`config.mk`:
```
export PLATFORM = asap7
export DESIGN_NAME = seg_scan_ctrl_flat
export DESIGN_NICKNAME = d
export VERILOG_FILES = /design/src/rtl/seg_scan_if.sv /design/src/rtl/seg_scan_ctrl.sv /design/src/flat_wrapper.sv
export SDC_FILE = /design/constraint.sdc
export NUM_CORES = 1
export LEC_CHECK = 0
export BUFFER_PORTS_ARGS = -buffer_cell BUFx4_ASAP7_75t_R
export CORE_MARGIN = 3
export CORE_UTILIZATION = 60
export CORNER = BC
export CTS_CLUSTER_DIAMETER = 5
export DETAILED_ROUTE_END_ITERATION = 10
export GPL_ROUTABILITY_DRIVEN = 0
export PLACE_DENSITY = 0.82
export REMOVE_ABC_BUFFERS = 1
export SETUP_SLACK_MARGIN = 15.0
export SYNTH_ARGS = -nofsm -noshare
export SYNTH_HDL_FRONTEND = slang
export SYNTH_SLANG_ARGS = --single-unit
```
`constraint.sdc`:
```
# times in ps, capacitances in fF
create_clock -name clk -period 380 [get_ports clk]
set_input_delay 57 -clock clk [delete_from_list [all_inputs] [get_ports clk]]
set_output_delay 57 -clock clk [all_outputs]
set_load 2 [all_outputs]
```
`src/rtl/seg_scan_if.sv`:
```
// seg_scan_if: value/strobe bundle between a display-value producer and the 7-seg
// scan controller, plus the scan outputs that drive the hex decoder and digit selects.
interface seg_scan_if #(
    parameter int DIGITS = 4
);
    logic                enable;
    logic [4*DIGITS-1:0] value_in;
    logic                load;
    logic                load_pend;
    logic [3:0]          seg_num;
    logic [DIGITS-1:0]   dig_sel_n;
    logic                frame_tick;

    modport master (
        output enable, value_in, load,
        input  load_pend, seg_num, dig_sel_n, frame_tick
    );

    modport slave (
        input  enable, value_in, load,
        output load_pend, seg_num, dig_sel_n, frame_tick
    );
endinterface

```
`src/rtl/seg_scan_ctrl.sv`:
```
// seg_scan_ctrl: time-multiplexed scan controller for a common-anode 7-seg display with
// per-slot blanking and frame-synchronous double-buffered value updates.
// Optional feature: define SEG_LZB_EN for leading-zero blanking of the upper digits.
module seg_scan_ctrl #(
    parameter int DIGITS = 4,
    parameter int DIV    = 50000,
    parameter int BLANK  = 16
) (
    input  logic      clk,
    input  logic      rst,
    seg_scan_if.slave bus
);
    localparam int CW = (DIV > 1) ? $clog2(DIV) : 1;
    localparam int IW = (DIGITS > 1) ? $clog2(DIGITS) : 1;
    localparam int VW = 4 * DIGITS;
    localparam logic [CW-1:0] CNT_LAST  = CW'(DIV - 1);
    localparam logic [CW-1:0] CNT_BLANK = CW'(BLANK);
    localparam logic [IW-1:0] IDX_LAST  = IW'(DIGITS - 1);

    typedef enum logic [1:0] {
        ST_IDLE,
        ST_BLANK,
        ST_SHOW
    } state_e;

    state_e        state_q,    state_d;
    logic [CW-1:0] slotCnt_q,  slotCnt_d;
    logic [IW-1:0] digIdx_q,   digIdx_d;
    logic [VW-1:0] active_q,   active_d;
    logic [VW-1:0] pending_q,  pending_d;
    logic          loadPend_q, loadPend_d;
    logic [3:0]    segNum_q,   segNum_d;

    logic              frameStart;
    logic [VW-1:0]     shownSrc;
    logic [DIGITS-1:0] litMask;
    logic [DIGITS-1:0] digSelN;
    logic              frameTick;

    assign frameStart = bus.enable && (slotCnt_q == '0) && (digIdx_q == '0);

    always_ff @(posedge clk or posedge rst) begin
        if (rst) begin
            state_q    <= ST_IDLE;
            slotCnt_q  <= '0;
            digIdx_q   <= '0;
            active_q   <= '0;
            pending_q  <= '0;
            loadPend_q <= 1'b0;
            segNum_q   <= 4'd0;
        end else begin
            state_q    <= state_d;
            slotCnt_q  <= slotCnt_d;
            digIdx_q   <= digIdx_d;
            active_q   <= active_d;
            pending_q  <= pending_d;
            loadPend_q <= loadPend_d;
            segNum_q   <= segNum_d;
        end
    end

    always_comb begin
        state_d    = state_q;
        slotCnt_d  = slotCnt_q;
        digIdx_d   = digIdx_q;
        active_d   = active_q;
        pending_d  = pending_q;
        loadPend_d = loadPend_q;
        segNum_d   = segNum_q;
        shownSrc   = active_q;

        // A load coinciding with a frame start stays pending; the copy takes the older value.
        if (frameStart && loadPend_q) begin
            active_d = pending_q;
        end
        if (bus.load) begin
            pending_d  = bus.value_in;
            loadPend_d = 1'b1;
        end else if (frameStart) begin
            loadPend_d = 1'b0;
        end

        if (bus.enable) begin
            if (slotCnt_q == CNT_LAST) begin
                slotCnt_d = '0;
                digIdx_d  = (digIdx_q == IDX_LAST) ? '0 : digIdx_q + 1'b1;
            end else begin
                slotCnt_d = slotCnt_q + 1'b1;
            end
        end else begin
            slotCnt_d = '0;
            digIdx_d  = '0;
        end

        case (state_q)
            ST_IDLE, ST_BLANK: state_d = (slotCnt_d == CNT_BLANK) ? ST_SHOW : ST_BLANK;
            ST_SHOW:           state_d = (slotCnt_d == '0) ? ST_BLANK : ST_SHOW;
            default:           state_d = ST_IDLE;
        endcase
        if (!bus.enable) begin
            state_d = ST_IDLE;
        end

        // Preload the nibble for the coming slot 0, including the value a frame start will copy.
        if (slotCnt_d == '0) begin
            if (digIdx_d == '0 && loadPend_d) begin
                shownSrc = pending_d;
            end else begin
                shownSrc = active_d;
            end
            for (int d = 0; d < DIGITS; d++) begin
                if (digIdx_d == IW'(d)) begin
                    segNum_d = shownSrc[4*d +: 4];
                end
            end
        end
    end

`ifdef SEG_LZB_EN
    always_comb begin
        litMask    = '0;
        litMask[0] = 1'b1;
        for (int d = 1; d < DIGITS; d++) begin
            litMask[d] = |(active_q >> (4*d));
        end
    end
`else
    assign litMask = '1;
`endif

    always_comb begin
        digSelN   = '1;
        frameTick = frameStart && !rst;
        if (state_q == ST_SHOW) begin
            for (int d = 0; d < DIGITS; d++) begin
                if (digIdx_q == IW'(d) && litMask[d]) begin
                    digSelN[d] = 1'b0;
                end
            end
        end
    end

    assign bus.seg_num    = segNum_q;
    assign bus.dig_sel_n  = digSelN;
    assign bus.frame_tick = frameTick;
    assign bus.load_pend  = loadPend_q;
endmodule

```
`src/flat_wrapper.sv`:
```
// flat-port wrapper written by rule: the top's interface ports become plain ports
module seg_scan_ctrl_flat 
#(
    parameter int DIGITS = 4,
    parameter int DIV    = 50000,
    parameter int BLANK  = 16
)
  (clk, rst, bus_enable, bus_value_in, bus_load, bus_load_pend, bus_seg_num, bus_dig_sel_n, bus_frame_tick);
  seg_scan_if #(.DIGITS(DIGITS)) bus_i ();
  input  logic clk;
  input  logic rst;
  input wire logic [$bits(bus_i.enable)-1:0] bus_enable;
  input wire logic [$bits(bus_i.value_in)-1:0] bus_value_in;
  input wire logic [$bits(bus_i.load)-1:0] bus_load;
  output wire logic [$bits(bus_i.load_pend)-1:0] bus_load_pend;
  output wire logic [$bits(bus_i.seg_num)-1:0] bus_seg_num;
  output wire logic [$bits(bus_i.dig_sel_n)-1:0] bus_dig_sel_n;
  output wire logic [$bits(bus_i.frame_tick)-1:0] bus_frame_tick;
  assign bus_i.enable = bus_enable;
  assign bus_i.value_in = bus_value_in;
  assign bus_i.load = bus_load;
  assign bus_load_pend = bus_i.load_pend;
  assign bus_seg_num = bus_i.seg_num;
  assign bus_dig_sel_n = bus_i.dig_sel_n;
  assign bus_frame_tick = bus_i.frame_tick;
  seg_scan_ctrl #(.DIGITS(DIGITS), .DIV(DIV), .BLANK(BLANK)) u_core (.clk(clk), .rst(rst), .bus(bus_i));
endmodule
```
# [Yosys cells after proc, flatten, opt, wreduce, memory -nomap -nowiden]
# Cells that the tools add are included.
[word_totals] register_bits=57 in_bits=20 output_inout_bits=10
[op_classes] add_sub_neg=2 n_eq_ne=10 muxes=23 reduce_logical=14
[op_table] cell="$mux W16" count=5
[op_table] cell="$logic_not A16 Y1" count=2
[op_table] cell="$mux W4" count=5
[op_table] cell="$add A16 B1 Y16 const B" count=1
[op_table] cell="$eq A16 B16 Y1 const B" count=1
[op_table] cell="$eq A16 B5 Y1 const B" count=1
[op_table] cell="$mux W2" count=6
[op_table] cell="$eq A2 B2 Y1 const B" count=5
[op_table] cell="$eq A2 B1 Y1 const B" count=3
[op_table] cell="$logic_not A2 Y1" count=3
[op_table] cell="$mux W1" count=6
[op_table] cell="$logic_and A1 B1 Y1" count=5
[op_table] cell="$pmux W2 S2" count=1
[op_table] cell="$reduce_bool A4 Y1" count=1
[op_table] cell="$add A2 B1 Y2 const B" count=1
[op_table] cell="$reduce_and A2 Y1" count=1
[op_table] cell="$reduce_or A2 Y1" count=1
[op_table] cell="$logic_not A1 Y1" count=1

# [Longest topological paths before layout]
# Gate-level depths: netlist of the first run.
[logic_depth] word_depth=11 ltp_mapped=10 depth_no_buf=8

# [Least setup slack after synthesis of the first run]
# Ideal clock, no wire load.
[synth_timing] kind="input port to output port" startpoint="in rst" endpoint="out bus_frame_tick" t_arrival_ps=227.0 t_required_ps=323.0 path_slack_ps=96.0 stages=2 cell_sequence="INVx1 -> AND3x1"
[synth_via] elab_chain_cells=2
[synth_rtl] element="from (decl)" line="flat_wrapper.sv:11" text="input logic rst;"
[synth_rtl] element="$logic_not A1 Y1 (no line)"
[synth_rtl] element="$logic_and A1 B1 Y1" line="seg_scan_ctrl.sv:133" text="frameTick = frameStart && !rst;"
[synth_rtl] element="to (decl)" line="flat_wrapper.sv:18" text="output wire logic [$bits(bus_i.frame_tick)-1:0] bus_frame_tick;"
# No other way between the ends.

# [Worst setup path in the final report of the first run]
[layout_timing] startpoint="reg u_core.slotCnt_q[0]" endpoint="reg u_core.state_q[0]"
[layout_via] elab_chain_cells=7
[layout_rtl] element="from (decl)" line="seg_scan_ctrl.sv:27" text="logic [CW-1:0] slotCnt_q, slotCnt_d;"
[layout_rtl] element="from (signal assigned)" line="seg_scan_ctrl.sv:53" text="slotCnt_q <= slotCnt_d;"
[layout_rtl] element="$add A16 B1 Y16 or $eq A16 B16 Y1 (tied branches)" line="seg_scan_ctrl.sv:88, seg_scan_ctrl.sv:84"
[layout_rtl] element="$mux W16 *" line="seg_scan_ctrl.sv:84" text="if (slotCnt_q == CNT_LAST) begin"
[layout_rtl] element="$mux W16 *" line="seg_scan_ctrl.sv:83" text="if (bus.enable) begin"
[layout_rtl] element="$eq A16 B5 Y1 or $logic_not A16 Y1 (tied branches)" line="seg_scan_ctrl.sv:96, seg_scan_ctrl.sv:97"
[layout_rtl] element="$mux W2 (on tied branches)" line="seg_scan_ctrl.sv:96, seg_scan_ctrl.sv:97"
[layout_rtl] element="$pmux W2 S2 *" line="seg_scan_ctrl.sv:95" text="case (state_q)"
[layout_rtl] element="$mux W2 *" line="seg_scan_ctrl.sv:100" text="if (!bus.enable) begin"
[layout_rtl] element="via u_core.state_d[0]" line="seg_scan_ctrl.sv:26" text="state_e state_q, state_d;"
[layout_rtl] element="to (signal assigned)" line="seg_scan_ctrl.sv:52" text="state_q <= state_d;"
[layout_rtl] element="to (decl)" line="seg_scan_ctrl.sv:26"
# The timed path passes the listed nets; every way through them passes the cells marked *.
# A chain may end at the register's enable or synchronous reset.

==> results of run 1 <==
[logic make-up after synthesis]
| family | share of synthesized area |
|---|---|
| AO/OA/AOI/OAI | 0.1988 |
| XOR/XNOR | 0.01050 |
| buffers and inverters | 0.06011 |
| flip-flops | 0.4714 |
| other | 0.0009542 |
| AND/OR/NAND/NOR | 0.2583 |
[registers in the layout (all words and copies together) (netlist names)]
name / cells
u_core.active_q: 16
u_core.state_q: 2
u_core.bus.load_pend: 1
u_core.bus.seg_num: 4
u_core.pending_q: 16
u_core.slotCnt_q: 16
u_core.digIdx_q: 2
[per-layer routing]
metal  vias up  wire (um)  part of all wire  track usage
M7           -          0                 0            0
M1        1161          -                 -            -
M2        1743        327              0.38       0.1135
M6           0          0                 0            0
M5           0         38             0.045      0.01866
M3         193        375              0.44      0.08482
M4          23        109              0.13      0.02057
[metrics by stage]
stage | hold slack [ps] | utilization
after floorplan | 35.86 | -
final | 26.98 | 0.7315
after detailed placement | 37.09 | 0.7069
after global placement | 36.74 | 0.7069
after CTS | 26.42 | 0.7315
after global routing | 24.23 | 0.7315
[report_power, final]
part / internal (W) / switching (W)
Clock: 0.000103 / 0.0000865
Combinational: 0.0000497 / 0.0000592
Sequential: 0.000212 / 0.0000164
Total: 0.000365 / 0.000162
[layout by cell type, fill, tap and decap left out, types with 8 or more instances in the layout]
cell	count
NAND2x1	22
AOI21x1	15
INVx1	20
OR3x1	15
NOR2x1	8
BUFx2	10
AND3x1	36
AO21x1	17
TIEHIx1	57
OA21x2	17
BUFx4	29
DFFASRHQNx1	57
AND2x2	17
[critical path, stage by stage (launching register included)]
cell and delay, ps:
DFFASRHQNx1 60, OR4x2 52, OR3x1 45, OA21x2 34, AO33x2 36, OR3x1 26
OR4x1 32, AO32x1 24
[path summary, 6_finish.rpt]
check / start / end / slack (ps) / depth (start not counted)
worst max register to register: u_core.slotCnt_q[0] / u_core.state_q[0] / 62 / 7
min in group asynchronous: rst / u_core.slotCnt_q[1] / 51 / 3
max in group asynchronous: rst / u_core.state_q[1] / 287 / 3
worst max-delay path: u_core.slotCnt_q[0] / u_core.state_q[0] / 62 / 7
worst min-delay path: bus_value_in[11] / u_core.pending_q[11] / 27 / 2
worst min register to register: u_core.active_q[9] / u_core.active_q[9] / 37 / 1
[cell type report]
class	instances	area (um^2)
clock inverters	2	0.1895
multi-input cells	204	21.43
clock buffers	14	1.604
well taps	62	1.808
flip-flops and latches	57	21.61
repair buffers	32	3.222
tie cells	57	2.493
fillers	368	19.54
inverters	20	0.8748
==> impl_metrics.ini, run 1 <==
[logic_synthesis]
ys_top_cells_by_area = DFFASRHQNx1 47%, AND3x1 6.9%, NAND2x1 4.2%
synthFlopType = DFFASRHQNx1
yosysMostFrequentCell = DFFASRHQNx1
synth_top_cell_by_area = DFFASRHQNx1
yosys.area.top_type_share = 0.4714
netlist_instances = 301
synthArstFlopShare = 1.000
syn-cell-area_um2 = 45.84
synth_seq_cells = 57
syn_area_per_cell_um2 = 0.1523
synth_seq_area_share = 0.4714
ys_warn_count = 1
synth.distinct_cells = 34
synth_commonest_cells = 57 x DFFASRHQNx1, 36 x AND3x1, 22 x NAND2x1, 20 x INVx1

[grt]
grt_overflow_total = 0
grt_usage = 0.04834
grt_max_degree = 58
grt_pass1_vias = 2764
grt_first_pass_wirelength_um = 1378

[sta]
min_period_ps = 317.9
setup_slack_ps = 62.05
finalSetupViolations = 0
grt_setup_unrepaired = false
max_freq_mhz = 3145
worst_slew_pin_slew_ps = 143.1
finalSetupTns_ps = 0
fin_worst_skew_ps = 4.469
slew_headroom = 0.5528
period_share = 0.8367
final_hold_viol_count = 0
drv_slew = 0

[cts]
hold_buffers = 0
cts.sinks = 57
clock_latency_ps = 45
clk_pin_slew_worst_paths_ps = 24
cts_resized = 0
cts_setup_buffers = 0
cts_made_buffers = 9
cts_tree = done
h-tree-depth = 3
clock-root-buffer = BUFx2
cts_buffer_depth = 2

[min_path]
hold_class = input port to flop

[cells_and_area]
diodes = 0
areaGrowthSynthToFinish_pct = 16.12
drive_gt1_frac = 0.2591
final_cell_area_um2 = 53.23
nNetsFinal = 401
instances_no_fill = 448

[critical_path]
timing_worst_setup_path_type = flop to flop
crit_path_max_fanout = 12
cp.arrival_ps = 358
end_kind = flop
startpoint_type = flop
cp_data_required_time_ps = 420

[route]
via_per_inst = 6.964
drt-initial-drc-count = 87
wl_per_cell_um = 1.900
drt-total-wl_um = 851
dr.pass1.iters = 4
drtAntennaViolNets = 0
dr_total_vias = 3120
drcViolationCount = 0

[floorplan]
die_w_um = 14.74
die_h_um = 14.74
die-area_um2 = 217.3
io_pins = 30
rows = 31
core_area_um2 = 72.77
start_util = 0.6299

[placement]
dpl.hpwl_um = 650.9
placed_area_um2 = 51.44
pre_cts_slack_ps = 69.67
io_buffer_count = 29
dp_cells = 432

[pwr]
peakVddDrop_mv = 2.273
power_density_nw_per_um2 = 9901
total_power_w = 0.0005270
p_leak_nw = 26.41

[outcome]
status = finished, final reports clean

[job]
cap_violations = 0
No activity file was read; power rests on OpenSTA's default activity.
==> run 2: changes to the inputs <==
- CORE_UTILIZATION: 60 -> 54
- PLACE_DENSITY: 0.82 -> 0.78
- clock period: 380 -> 280 ps (I/O delays scaled with it)
==> run 2 against run 1 <==
Routed wire length up 7.1%. Sequential power is 35% higher. Largest cell class unchanged. Die area increased by 6.5%.
==> impl_metrics.ini, run 2 (same netlist as run 1, synthesis figures left out) <==
[floorplan]
io_pins = 30
die-area_um2 = 231.4
core_area_um2 = 81.79
die_h_um = 15.21
start_util = 0.5604
rows = 33
die_w_um = 15.21

[cells_and_area]
diodes = 0
final_cell_mix = 57 x DFFASRHQNx1, 57 x TIEHIx1, 35 x AND3x1
drive_gt1_frac = 0.3049
fillCellCount = 437
areaGrowthSynthToFinish_pct = 20.80
reg_top3 = u_core.active_q: 16 flops, u_core.pending_q: 16 flops, u_core.slotCnt_q: 16 flops
nNetsFinal = 425
final_util = 0.6770

[grt]
grt_pass1_vias = 2954
grt.busiest_layer = M2
grt_first_pass_wirelength_um = 1459
grt_use_m3 = 0.08310
m2_usage = 0.1136
grtUsagem4 = 0.01652
grt_overflow_total = 0
grt_max_degree = 58
grt_usage = 0.04804

[sta]
finalSetupViolations = 0
period_share = 0.9337
timing.hold.ws_ps = 10.39
slew_headroom = 0.5717
drv_slew = 0
grt_setup_unrepaired = false
worst_slew_pin_slew_ps = 137.1
final_hold_viol_count = 0
fin_worst_skew_ps = 4.309
min_period_ps = 261.4
max_freq_mhz = 3825

[cts]
cts.sinks = 57
cts_made_buffers = 9
cts_buffer_depth = 2
clock_latency_ps = 46
clock-root-buffer = BUFx2
clk_pin_slew_worst_paths_ps = 26
hold_buffers = 0
cts_tree = done
h-tree-depth = 3

[critical_path]
critical_path.max_stage_delay_ps = 49
r2r_cells = 7
crit_path_max_fanout = 6
timing_worst_setup_path_type = flop to flop
cp.arrival_ps = 302
cp.depth = 7
end_kind = flop
cp_num_buf_inv = 0
cpMostUsedCell = OR3x1
cp_data_required_time_ps = 321
worstPathCellList = OR4x2 > OR3x1 > OA21x2 > AO33x2 > OR3x1 > OR4x1 > AO32x1
startpoint_type = flop
crit_family = simple AND/OR/NAND/NOR gates
cpMaxStageDelayCell = DFFASRHQNx1
r2r_slack_ps = 19

[outcome]
status = finished, final reports clean

[job]
cap_violations = 0

[route]
drcViolationCount = 0
dr_total_vias = 3257
via_per_inst = 6.842
drt-total-wl_um = 911
dr.pass1.iters = 4
drt-initial-drc-count = 81
drtAntennaViolNets = 0
wl_per_cell_um = 1.914

[min_path]
hold_depth = 2
hold_class = input port to flop

[placement]
dpl.hpwl_um = 679
io_buffer_count = 29

[pwr]
power_density_nw_per_um2 = 12650
peakVddDrop_mv = 3.270
p_leak_nw = 29.41
run 2: worst reg2reg max path, delay by kind of cell, from the launching register on:
| family | cells | stage delay [ps] |
|---|---|---|
| and+or+nand+nor | 4 | 123 |
| AOI/OAI and AO/OA | 3 | 84 |
| DFF | 1 | 49 |
run 2: what timing repair did:
action	4_1_cts	5_1_grt
pin swaps	0	3
hold endpoints to repair	0	0
gates resized for setup	0	2
endpoints found under the setup margin	4	5
setup buffers	3	8
gates cloned	0	1
run 2: where the power goes:
| group | switching (W) | internal (W) |
|---|---|---|
| sequential | 0.0000207 | 0.000288 |
| combinational | 0.0000830 | 0.0000713 |
| clock | 0.000120 | 0.000118 |
| total | 0.000224 | 0.000477 |
run 2: final timing paths:
path,from,end
worst max register to register,u_core.slotCnt_q[1],u_core.state_q[0]
worst max-delay path,u_core.slotCnt_q[1],u_core.state_q[0]
min in group asynchronous,rst,u_core.pending_q[14]
max in group asynchronous,rst,u_core.slotCnt_q[14]
worst min register to register,u_core.active_q[9],u_core.active_q[9]
worst min-delay path,bus_value_in[11],u_core.pending_q[11]
run 2: final cells by class:
type,count,area (um^2),share of cell area
Clock buffer,13,1.371,0.02475
Tap cell,66,1.925,0.03476
Multi-Input combinational cell,205,21.55,0.3892
Sequential cell,57,21.61,0.3902
Timing Repair Buffer,55,5.293,0.09558
Tie cell,57,2.493,0.04502
Inverter,20,0.8894,0.01606
Clock inverter,3,0.2479,0.004476
run 2: per-stage QoR:
stage	area, um^2	setup TNS (ps)	total power (W)	worst slack (ps)	cells
after floorplan	46.41	-33.34	0.0004277	-14.82	338
after global placement	52.60	0	0.0004662	14.97	448
after detailed placement	52.60	0	0.0004689	12.74	448
after CTS	54.49	0	0.0006996	14.21	467
after global routing	55.37	0	0.0007236	16.48	476
final	55.37	0	0.0007005	18.57	476
run 2: metal layers:
metal	routed length, um	part of all wire	up-vias
M4	107	0.12	27
M2	349	0.38	1783
M7	0	0	-
M5	48	0.053	0
M1	-	-	1212
M3	405	0.44	235
M6	0	0	0
